## src/rtl/multisim_arb_pkg.sv

```systemverilog
// Shared types and helpers for the multisim
// pull-side arbiters.
package multisim_arb_pkg;

  typedef enum logic {
    ARB_IDLE,
    ARB_GRANTED
  } multisim_arb_state_e;

  function automatic int id_width(input int n);
    return (n > 1) ? $clog2(n) : 1;
  endfunction

endpackage

```

## src/rtl/multisim_rr_picker.sv

```systemverilog
// Round-robin picker: first set request at
// or after ptr, wrapping past the top index.
module multisim_rr_picker
  import multisim_arb_pkg::*;
#(
  parameter int NUM_REQ = 4,
  localparam int IW = id_width(NUM_REQ)
) (
  input  logic [NUM_REQ-1:0] req,
  input  logic [IW-1:0]      ptr,
  output logic               found,
  output logic [IW-1:0]      idx
);

  // Scan high offset to low so the nearest
  // request to ptr is the one left standing.
  always_comb begin
    logic [IW:0] pos;
    found = 1'b0;
    idx   = '0;
    pos   = '0;
    for (int k = NUM_REQ - 1; k >= 0; k--) begin
      pos = {1'b0, ptr} + (IW+1)'(k);
      if (pos >= (IW+1)'(NUM_REQ))
        pos = pos - (IW+1)'(NUM_REQ);
      if (req[pos[IW-1:0]]) begin
        found = 1'b1;
        idx   = pos[IW-1:0];
      end
    end
  end

endmodule

```

## src/rtl/multisim_pull_rr_arbiter.sv

```systemverilog
// Shares one pull-client stream among NUM_REQ
// consumers, round-robin with a burst cap.
module multisim_pull_rr_arbiter
  import multisim_arb_pkg::*;
#(
  parameter int NUM_REQ    = 4,
  parameter int DATA_WIDTH = 64,
  parameter int BURST_MAX  = 4,
  parameter int CNT_WIDTH  = 16,
  localparam int IW = id_width(NUM_REQ)
) (
  input  logic                         clk,
  input  logic                         rst_n,
  input  logic                         enable,
  input  logic                         src_vld,
  input  logic [DATA_WIDTH-1:0]        src_data,
  output logic                         src_rdy,
  input  logic [NUM_REQ-1:0]           req,
  input  logic [NUM_REQ-1:0]           dst_rdy,
  output logic [NUM_REQ-1:0]           dst_vld,
  output logic [DATA_WIDTH-1:0]        dst_data,
  output logic                         grant_vld,
  output logic [IW-1:0]                grant_id,
  output logic [NUM_REQ*CNT_WIDTH-1:0] beat_cnt
);

  localparam int BW = id_width(BURST_MAX) + 1;

  multisim_arb_state_e state_q;
  logic [IW-1:0]        gid_q;
  logic [IW-1:0]        ptr_q;
  logic [BW-1:0]        burst_q;
  logic [CNT_WIDTH-1:0] cnt_q [NUM_REQ];

  logic          granted;
  logic          xfer;
  logic          last_beat;
  logic          rel;
  logic          pick_found;
  logic [IW-1:0] pick_idx;
  logic [IW-1:0] ptr_nxt;

  multisim_rr_picker #(
    .NUM_REQ (NUM_REQ)
  ) u_picker (
    .req   (req),
    .ptr   (ptr_q),
    .found (pick_found),
    .idx   (pick_idx)
  );

  assign granted   = (state_q == ARB_GRANTED);
  assign src_rdy   = granted & enable
                   & dst_rdy[gid_q];
  assign xfer      = src_vld & src_rdy;
  assign last_beat = xfer &&
    (burst_q == BW'(BURST_MAX - 1));
  assign rel       = granted &&
    (last_beat || !req[gid_q]);
  assign ptr_nxt   =
    (gid_q == IW'(NUM_REQ - 1)) ? '0
                                : gid_q + IW'(1);

  assign dst_data  = src_data;
  assign grant_vld = granted;
  assign grant_id  = gid_q;

  // Steer the client valid to the grantee only.
  always_comb begin
    dst_vld = '0;
    if (granted && enable && src_vld)
      dst_vld[gid_q] = 1'b1;
  end

  // Grant FSM: pick, hold for a burst, release
  // through one IDLE cycle.
  always_ff @(posedge clk or negedge rst_n) begin
    if (!rst_n) begin
      state_q <= ARB_IDLE;
      gid_q   <= '0;
      ptr_q   <= '0;
      burst_q <= '0;
    end else begin
      unique case (state_q)
        ARB_IDLE: begin
          if (enable && pick_found) begin
            state_q <= ARB_GRANTED;
            gid_q   <= pick_idx;
            burst_q <= '0;
          end
        end
        ARB_GRANTED: begin
          if (xfer)
            burst_q <= burst_q + BW'(1);
          if (rel) begin
            state_q <= ARB_IDLE;
            ptr_q   <= ptr_nxt;
          end
        end
        default: state_q <= ARB_IDLE;
      endcase
    end
  end

  // Per-consumer beat counters, free-wrapping.
  always_ff @(posedge clk or negedge rst_n) begin
    if (!rst_n) begin
      for (int i = 0; i < NUM_REQ; i++)
        cnt_q[i] <= '0;
    end else if (xfer) begin
      cnt_q[gid_q] <= cnt_q[gid_q]
                    + CNT_WIDTH'(1);
    end
  end

  for (genvar i = 0; i < NUM_REQ; i++) begin : g_cnt
    assign beat_cnt[i*CNT_WIDTH +: CNT_WIDTH] =
      cnt_q[i];
  end

endmodule

```

## config.mk

```make
export PLATFORM = asap7
export DESIGN_NAME = multisim_pull_rr_arbiter
export DESIGN_NICKNAME = d
export VERILOG_FILES = /design/src/rtl/multisim_arb_pkg.sv /design/src/rtl/multisim_rr_picker.sv /design/src/rtl/multisim_pull_rr_arbiter.sv
export SDC_FILE = /design/constraint.sdc
export NUM_CORES = 1
export LEC_CHECK = 0
export BUFFER_PORTS_ARGS = -buffer_cell BUFx2_ASAP7_75t_R
export CAP_MARGIN = 25
export CORE_ASPECT_RATIO = 1.4
export CORE_UTILIZATION = 50
export CORNER = TC
export CTS_CLUSTER_DIAMETER = 50
export DETAILED_ROUTE_END_ITERATION = 6
export HOLD_SLACK_MARGIN = 5.0
export PLACE_DENSITY_LB_ADDON = 0.3
export SLEW_MARGIN = 20
export SYNTH_ARGS = -nofsm -noshare
export SYNTH_HDL_FRONTEND = slang
export SYNTH_SLANG_ARGS = --single-unit
```

## constraint.sdc

```tcl
# times in ps, capacitances in fF
create_clock -name clk -period 391 [get_ports clk]
set_clock_uncertainty 15 [all_clocks]
set_input_delay 97.75 -clock clk [delete_from_list [all_inputs] [get_ports clk]]
set_output_delay 97.75 -clock clk [all_outputs]
set_load 5 [all_outputs]
```

==> results of run 1 <==
==> routing by layer <==
metal  track usage, %  part of all wire, %  vias up
M1                  -                    -     1843
M2               21.0                   33     2763
M3               21.7                   52      358
M4               2.57                   10      131
M5               3.46                  4.5       28
M6              0.687                 0.50        0
M7                  0                    0        -
==> cells in the final DEF (no fill, tap or decap), drive strengths merged, types with 2 or more instances in the layout <==
cell type	n
BUF	130
AND4	4
OAI21	2
NAND3	2
OA22	3
AO32	2
OA222	2
NAND2	34
OA211	29
AO31	11
DFFASRHQN	72
INV	81
XOR2	4
OR2	8
AO22	5
AO21	59
NOR2	12
AND3	17
XNOR2	10
AO211	4
TIEHI	72
OR3	11
OA21	13
AND2	57
==> power by group through the flow <==
stage,registers [mW],logic [mW],clock network (mW)
after global routing,0.338,0.914,0.168
after floorplan,0.329,0.733,0
final,0.333,0.879,0.160
after global placement,0.339,0.832,0
after CTS,0.333,0.879,0.162
after detailed placement,0.340,0.842,0
==> worst min path at each step <==
stage               slack [ps]  depth (start not counted)            to       start
finish                      34                          2  beat_cnt[34]       rst_n
global route                32                          2  beat_cnt[34]       rst_n
detailed placement          45                          1    burst_q[2]  burst_q[2]
floorplan                   43                          1    burst_q[2]  burst_q[2]
global placement            44                          1    burst_q[2]  burst_q[2]
CTS                         45                          1    burst_q[2]  burst_q[2]
==> worst register-to-register path, stage delays in order (launching register included) <==
cell and delay, ps:
DFFASRHQNx1 76, INVx2 18, BUFx3 21, BUFx3 25
OA211x2 47, OA222x2 37, BUFx3 27, OA211x2 41
XNOR2x2 35, AO21x2 23
==> cells by family after synthesis <==
| group | count (synthesis) |
|---|---|
| xor gates and xnor gates | 14 |
| DFF | 72 |
| other | 1 |
| AOI/OAI and AO/OA | 135 |
| buffers and inverters | 170 |
| and+or+nand+nor | 148 |
==> sequential cells by signal, summed over array words and instances, names as in the netlist <==
register and count:
ptr_q 2, beat_cnt 64, grant_id 2, grant_vld 1, burst_q 3
==> per-stage QoR <==
step           setup TNS, ps  std cells  utilization, %  setup slack (ps)
2_1_floorplan              0        611               -              38.2
3_3_place_gp               0        728            56.1              21.3
3_5_place_dp               0        728            56.1              16.1
4_1_cts                -4.71        754            58.2             -4.71
5_1_grt                -9.42        754            58.2             -9.42
6_report                   0        754            58.2             0.561
==> cell type report <==
| class | count | area (um2) |
|---|---|---|
| inverters | 80 | 3.53 |
| repair buffers | 116 | 9.26 |
| clock inverters | 1 | 0.0729 |
| well taps | 102 | 2.97 |
| fillers | 759 | 57.4 |
| clock buffers | 14 | 1.78 |
| multi-input cells | 297 | 32.1 |
| tie cells | 72 | 3.15 |
| flip-flops and latches | 72 | 27.3 |
==> timing repair <==
item / CTS / global route
pin swaps: 2 / 3
setup buffers: 9 / 1
endpoints found under the setup margin: 5 / 9
resized for setup: 7 / 3
cloned: 2 / 0
==> impl_metrics.toml, run 1 <==
[sta]
fin_crit_sh_pct = 99.9
fin_crit_ps = 390
slew_headroom_pct = 48.1
final-hold-violation-count = 0
slew_violations = 0
fmax_ghz = 2.56
timing.hold.ws_ps = 33.9
rsz0062_at_grt = "true"
max_slew.worst_pin.slew_ps = 166
setup_viol = 0

[setup_path]
cp_num_buf_inv = 2
r2r_start = "grant_id[0]"
crit_path_max_incr_delay_ps = 70
startpoint = "grant_id[1]"
crit_chain = "BUFx10 > NAND2x1 > OA211x2 > OR3x1 > NOR2x1 > BUFx3"
path_class = "reg2out"
cp-start-kind = "register"
crit_family = "flip-flops"
critical_path.endpoint_type = "output port"
cp_max_fo = 7
crit_cells = 6
slowest_stage = "DFFASRHQNx1"
reg2reg_slack_ps = 10
crit_end = "src_rdy"
r2r_cells = 9
timing.rr.end = "beat_cnt[21]"
arrival_ps = 278
cp.required_ps = 278

[drt]
wl_per_cell_um = 2.14
wl_m4_um = 163
vias_per_cell = 6.79
m3_wirelength_um = 837
routed-via-count = 5123
drtAntennaViolNets = 0
drt_first_pass_iters = 4
drt-total-wl_um = 1610
drcViolationCount = 0
first_iter_violations = 181
wl_m2_um = 526

[cts]
cts_made_buffers = 9
cts.path.max_buffers = 2
path_clk_slew_ps = 23
h-tree-depth = 3
hold_buffers = 0
clockRootBuffer = "BUFx4"
clk_latency_ps = 64
cts_sinks = 72
cts_tree = "done"

[floorplanning]
fp-row-count = 51
io_pins = 212
die-area_um2 = 193
core-area_um2 = 138
die_height_um = 16.0
fp.dieW_um = 12.0
start_util_pct = 51.2

[yosys]
syn_inst = 540
synth_adder_area_share_pct = 0
netlist_area_um2 = 70.4
synth-simple-area-share_pct = 19.2
synth-seq-area-share_pct = 38.8
synth.ff_latch_count = 72
yosys.cell_count.top_type = "INVx1"
synthTopCellsByArea = "DFFASRHQNx1 39%, BUFx2 7.7%, AND2x2 6.7%"
synth_xor_area_share_pct = 3.19
synthArstFlopShare_pct = 100
synth_top_area_share_pct = 38.8
synth_cell_types = 40
synth_area_leader_cell = "DFFASRHQNx1"
yosys-top-cells-count = "80 x INVx1, 74 x BUFx2, 72 x DFFASRHQNx1"
ys.flop_type = "DFFASRHQNx1"
synth-compound-area-share_pct = 23.2
synth_comb_area_leader = "compound AO/OA/AOI/OAI gates"
syn_area_per_cell_um2 = 0.130
yosys_warnings = 1

[pwr]
power.share.clock_pct = 11.7
vdd_drop_max_uv = 4630
netSwitchingFraction_pct = 44.8
power_switching_mw = 0.614
leakage_nw = 62.4
power_density_nw_per_um2 = 17100
power_frac_comb_pct = 64.0
internal_power_mw = 0.758
power_mw = 1.37
seq_power_share_pct = 24.3

[placement]
gp_congestion = 0.596
placedInstanceArea_um2 = 77.1
dp_hpwl_um = 1170
port_buffers = 83

[cells_and_area]
diodes = 0
nets = 724
drive_gt1_share_pct = 45.7
design_area_um2 = 80.1
area_delta_synth_final_pct = 13.8

[flow_run]
maxCapViolCount = 0

[global_route]
grt_overflow = 0
grt_pass1_wl_um = 2500
grt_pass1_vias = 4934
gr-usage-all-layers_pct = 10.1
grt_max_degree = 73

[status]
status = "finished clean"

[worst_hold_path]
hold_path.class = "in2async"
(Power assumes the default switching activity.)
==> run 2, diff against run 1 <==
==> constraint.sdc (replaced) <==
# times in ps, capacitances in fF
create_clock -name clk -period 440 [get_ports clk]
set_clock_uncertainty 15 [all_clocks]
set_input_delay 110 -clock clk [delete_from_list [all_inputs] [get_ports clk]]
set_output_delay 110 -clock clk [all_outputs]
set_load 0.5 [all_outputs]
==> impl_metrics.toml, run 2 (synthesized netlist as in run 1, its figures left out) <==
[drt]
drt-total-wl_um = 1510
wl_per_cell_um = 2.07
first_iter_violations = 69
routed-via-count = 4957
drt_first_pass_iters = 4
drcViolationCount = 0
drtAntennaViolNets = 0
vias_per_cell = 6.79

[floorplanning]
io_pins = 212
die_height_um = 16.0
fp.dieW_um = 12.0
fp-row-count = 51
die-area_um2 = 193
core-area_um2 = 138
start_util_pct = 51.2

[global_route]
grt_max_degree = 56
grt_overflow = 0
grt_pass1_vias = 4706
grt_pass1_wl_um = 2350
gr-usage-all-layers_pct = 9.44

[cells_and_area]
largest_register_ffs = 64
nets = 699
diodes = 0
area_delta_synth_final_pct = 10.7
final_cell_mix = "84 x BUFx2, 78 x INVx1, 72 x DFFASRHQNx1, 72 x TIEHIx1, 54 x AND2x2"
layout_commonest_cell = "BUFx2"
drive_gt1_share_pct = 43.5

[cts]
cts.path.max_buffers = 2
cts_sinks = 72
cts_made_buffers = 9
clockRootBuffer = "BUFx4"
clk_latency_ps = 63
path_clk_slew_ps = 22
hold_buffers = 0
cts-resized-gates = 0
h-tree-depth = 3
cts_tree = "done"
postCtsSetupBuffers = 0

[sta]
fin_crit_sh_pct = 96.5
timing.hold.ws_ps = 45.3
rsz0062_at_grt = "false"
slew_violations = 0
slew_headroom_pct = 46.1
tns_ps = 0
fin_crit_ps = 424
final-hold-violation-count = 0
fmax_ghz = 2.36
setup_viol = 0
max_slew.worst_pin.slew_ps = 172

[pwr]
vdd_drop_max_uv = 5030
internal_power_mw = 0.643
leakage_nw = 58.8
netSwitchingFraction_pct = 39.5
power.share.clock_pct = 13.6
seq_power_share_pct = 27.7
power_density_nw_per_um2 = 13600
power_frac_comb_pct = 58.7
power_switching_mw = 0.419

[placement]
port_buffers = 83
dp_hpwl_um = 1100
gp_congestion = 0.572

[setup_path]
crit_path_max_incr_delay_ps = 63
critical_path.endpoint_type = "output port"
cp.required_ps = 315
slowest_stage = "DFFASRHQNx1"
cp-start-kind = "register"
cp_max_fo = 55
arrival_ps = 299
path_class = "reg2out"
crit_chain = "BUFx8 > NAND2x1 > OA211x2 > OR3x1 > NOR2x1 > BUFx2"

[worst_hold_path]
hold_path.class = "reg2reg"

[flow_run]
maxCapViolCount = 0

[status]
status = "finished clean"
==> run 2: metrics by stage <==
| step | instance area, um2 | power (mW) | utilization [%] | std cells | setup WS (ps) |
|---|---|---|---|---|---|
| 2_1_floorplan | 73.5 | 0.817 | - | 611 | 87.3 |
| 3_3_place_gp | 75.9 | 0.911 | 55.2 | 714 | 53.8 |
| 3_5_place_dp | 75.9 | 0.919 | 55.2 | 714 | 51.4 |
| 4_1_cts | 77.9 | 1.06 | 56.6 | 730 | 10.6 |
| 5_1_grt | 77.9 | 1.11 | 56.6 | 730 | 1.93 |
| 6_report | 77.9 | 1.06 | 56.6 | 730 | 15.6 |
==> run 2: final cells by class <==
class	count	area (um2)
Fill cell	764	59.6
Timing Repair Buffer	91	6.95
Inverter	80	3.53
Tap cell	102	2.97
Multi-Input combinational cell	297	32.0
Tie cell	72	3.15
Clock inverter	1	0.0729
Sequential cell	72	27.3
Clock buffer	15	1.90
==> run 2: per-layer routing <==
layer	up-vias	wire length, um	global-route usage, %
M1	1794	-	-
M2	2710	487	19.1
M3	298	801	20.6
M4	127	142	2.78
M5	28	68	2.92
M6	0	8	0.687
M7	-	0	0
==> run 2: path summary, 6_finish.rpt <==
path,startpoint,slack (ps),to,cells past startpoint
worst max-delay path,grant_id[1],16,src_rdy,6
min in group asynchronous,rst_n,55,beat_cnt[33],1
worst max register to register,grant_id[1],47,beat_cnt[61],7
max in group asynchronous,rst_n,245,beat_cnt[49],2
worst min register to register,burst_q[2],45,burst_q[2],1
worst min-delay path,burst_q[2],45,burst_q[2],1
==> run 2: power groups by stage <==
| stage | Combinational [mW] | Sequential [mW] | Clock (mW) |
|---|---|---|---|
| 2_1_floorplan | 0.524 | 0.293 | 0 |
| 3_3_place_gp | 0.613 | 0.298 | 0 |
| 3_5_place_dp | 0.619 | 0.300 | 0 |
| 4_1_cts | 0.622 | 0.294 | 0.146 |
| 5_1_grt | 0.654 | 0.298 | 0.153 |
| 6_report | 0.623 | 0.294 | 0.145 |
==> run 2: critical path: cells and delay by family, from the launching register on <==
family,cells,cell delay [ps]
flops,1,63
compound gates,1,41
simple gates,3,59
buf+inv,2,66
==> run 3, diff against run 2 <==
RECOVER_POWER = 100   (was not set)
==> impl_metrics.toml, run 3 (synthesized netlist as in run 1, its figures left out) <==
[pwr]
seq_power_share_pct = 27.7
vdd_drop_max_uv = 5010
power_density_nw_per_um2 = 13600
leakage_nw = 58.4
power_switching_mw = 0.418
power_frac_comb_pct = 58.6
power.share.clock_pct = 13.6
netSwitchingFraction_pct = 39.4
internal_power_mw = 0.642

[global_route]
grt_pass1_wl_um = 2350
grt_util_m4_pct = 2.78
grt_overflow = 0
grt-busiest-layer = "M3"
grtUsagem2_pct = 19.1
grt_pass1_vias = 4706
grt.m3_usage_pct = 20.6
grt_max_degree = 56
gr-usage-all-layers_pct = 9.44

[floorplanning]
die_height_um = 16.0
start_util_pct = 51.2
io_pins = 212
core-area_um2 = 138
fp.dieW_um = 12.0
die-area_um2 = 193
fp-row-count = 51

[flow_run]
maxCapViolCount = 0

[sta]
fmax_ghz = 2.35
tns_ps = 0
slew_headroom_pct = 47.1
fin_ws_ps = 14.5
setup_viol = 0
max_slew.worst_pin.slew_ps = 169
rsz0062_at_grt = "false"
final-hold-violation-count = 0
fin_crit_ps = 426
slew_violations = 0
fin_crit_sh_pct = 96.7

[setup_path]
slowest_stage = "DFFASRHQNx1"
cp_num_buf_inv = 3
critical_path.endpoint_type = "output port"
path_class = "reg2out"
cp_max_fo = 55
crit_path_max_incr_delay_ps = 65
crit_family = "buffers and inverters"
arrival_ps = 301
reg2reg_slack_ps = 32
cp-start-kind = "register"
cp.required_ps = 315
crit_chain = "BUFx8 > INVx1 > AND3x1 > BUFx2"

[drt]
vias_per_cell = 6.78
wl_per_cell_um = 2.06
wl_m4_um = 145
first_iter_violations = 85
routed-via-count = 4947
drtAntennaViolNets = 0
m3_wirelength_um = 797
drcViolationCount = 0
drt_first_pass_iters = 4
wl_m2_um = 488
drt-total-wl_um = 1510

[cells_and_area]
final_cell_mix = "85 x BUFx2, 79 x INVx1, 72 x DFFASRHQNx1, 72 x TIEHIx1, 54 x AND2x2"
drive_gt1_share_pct = 42.7
largest_register_ffs = 64
area_delta_synth_final_pct = 10.5
layout_commonest_cell = "BUFx2"
diodes = 0
nets = 699

[worst_hold_path]
hold_path.class = "reg2reg"

[placement]
dp_slack_ps = 51.4
dp_hpwl_um = 1100
gp_congestion = 0.572
port_buffers = 83

[cts]
cts_made_buffers = 9
clk_latency_ps = 63
clockRootBuffer = "BUFx4"
cts_sinks = 72
h-tree-depth = 3
path_clk_slew_ps = 23
cts_tree = "done"
cts.path.max_buffers = 2

[status]
status = "finished clean"
==> run 3: worst reg2reg max path: cells and delay by family, from the launching register on <==
| family | cells | stage delay, ps |
|---|---|---|
| simple gates | 4 | 212 |
| compound gates | 2 | 66 |
| flops | 1 | 63 |
| buf+inv | 1 | 48 |
==> run 3: cell type report <==
type                       count  area [um2]
multi-input combinational    297        32.0
tie                           72        3.15
tap                          102        2.97
timing repair buffer          91        6.88
sequential                    72        27.3
clock buffer                  15        1.90
clock inverter                 1      0.0729
inverter                      80        3.51
fill                         764        59.8
==> run 3: layer usage <==
layer	up-vias	share of wire, %
M4	129	9.6
M3	310	53
M2	2686	32
M1	1794	-
M5	28	4.3
M6	0	0.53
M7	-	0
==> run 3: worst paths after layout <==
| path | startpoint | to | cells after the start |
|---|---|---|---|
| worst max-delay path | grant_id[1] | dst_vld[2] | 4 |
| worst min-delay path | burst_q[2] | burst_q[2] | 1 |
| worst min register to register | burst_q[2] | burst_q[2] | 1 |
| min in group asynchronous | rst_n | beat_cnt[33] | 1 |
| max in group asynchronous | rst_n | grant_id[1] | 2 |
| worst max register to register | grant_id[1] | beat_cnt[57] | 7 |
==> run 3: metrics by stage <==
stage               utilization, %  cells  cell area (um2)  hold slack, ps  power, mW
floorplan                        -    611             73.5            42.6      0.817
global placement              55.2    714             75.9            44.2      0.911
detailed placement            55.2    714             75.9            45.3      0.919
CTS                           56.6    730             77.9            45.3       1.06
global route                  56.5    730             77.8            46.7       1.10
finish                        56.5    730             77.8            46.5       1.06
==> run 3: power groups by stage <==
stage	clock network [mW]	registers [mW]	logic (mW)
after floorplan	0	0.293	0.524
after global placement	0	0.298	0.613
after detailed placement	0	0.300	0.619
after CTS	0.146	0.294	0.622
after global routing	0.153	0.298	0.653
final	0.145	0.294	0.622
==> run 3: what timing repair did <==
item	in CTS	in global routing
gates resized for setup	0	3
setup buffers	0	0
hold buffers	0	0
setup endpoints to repair	0	2
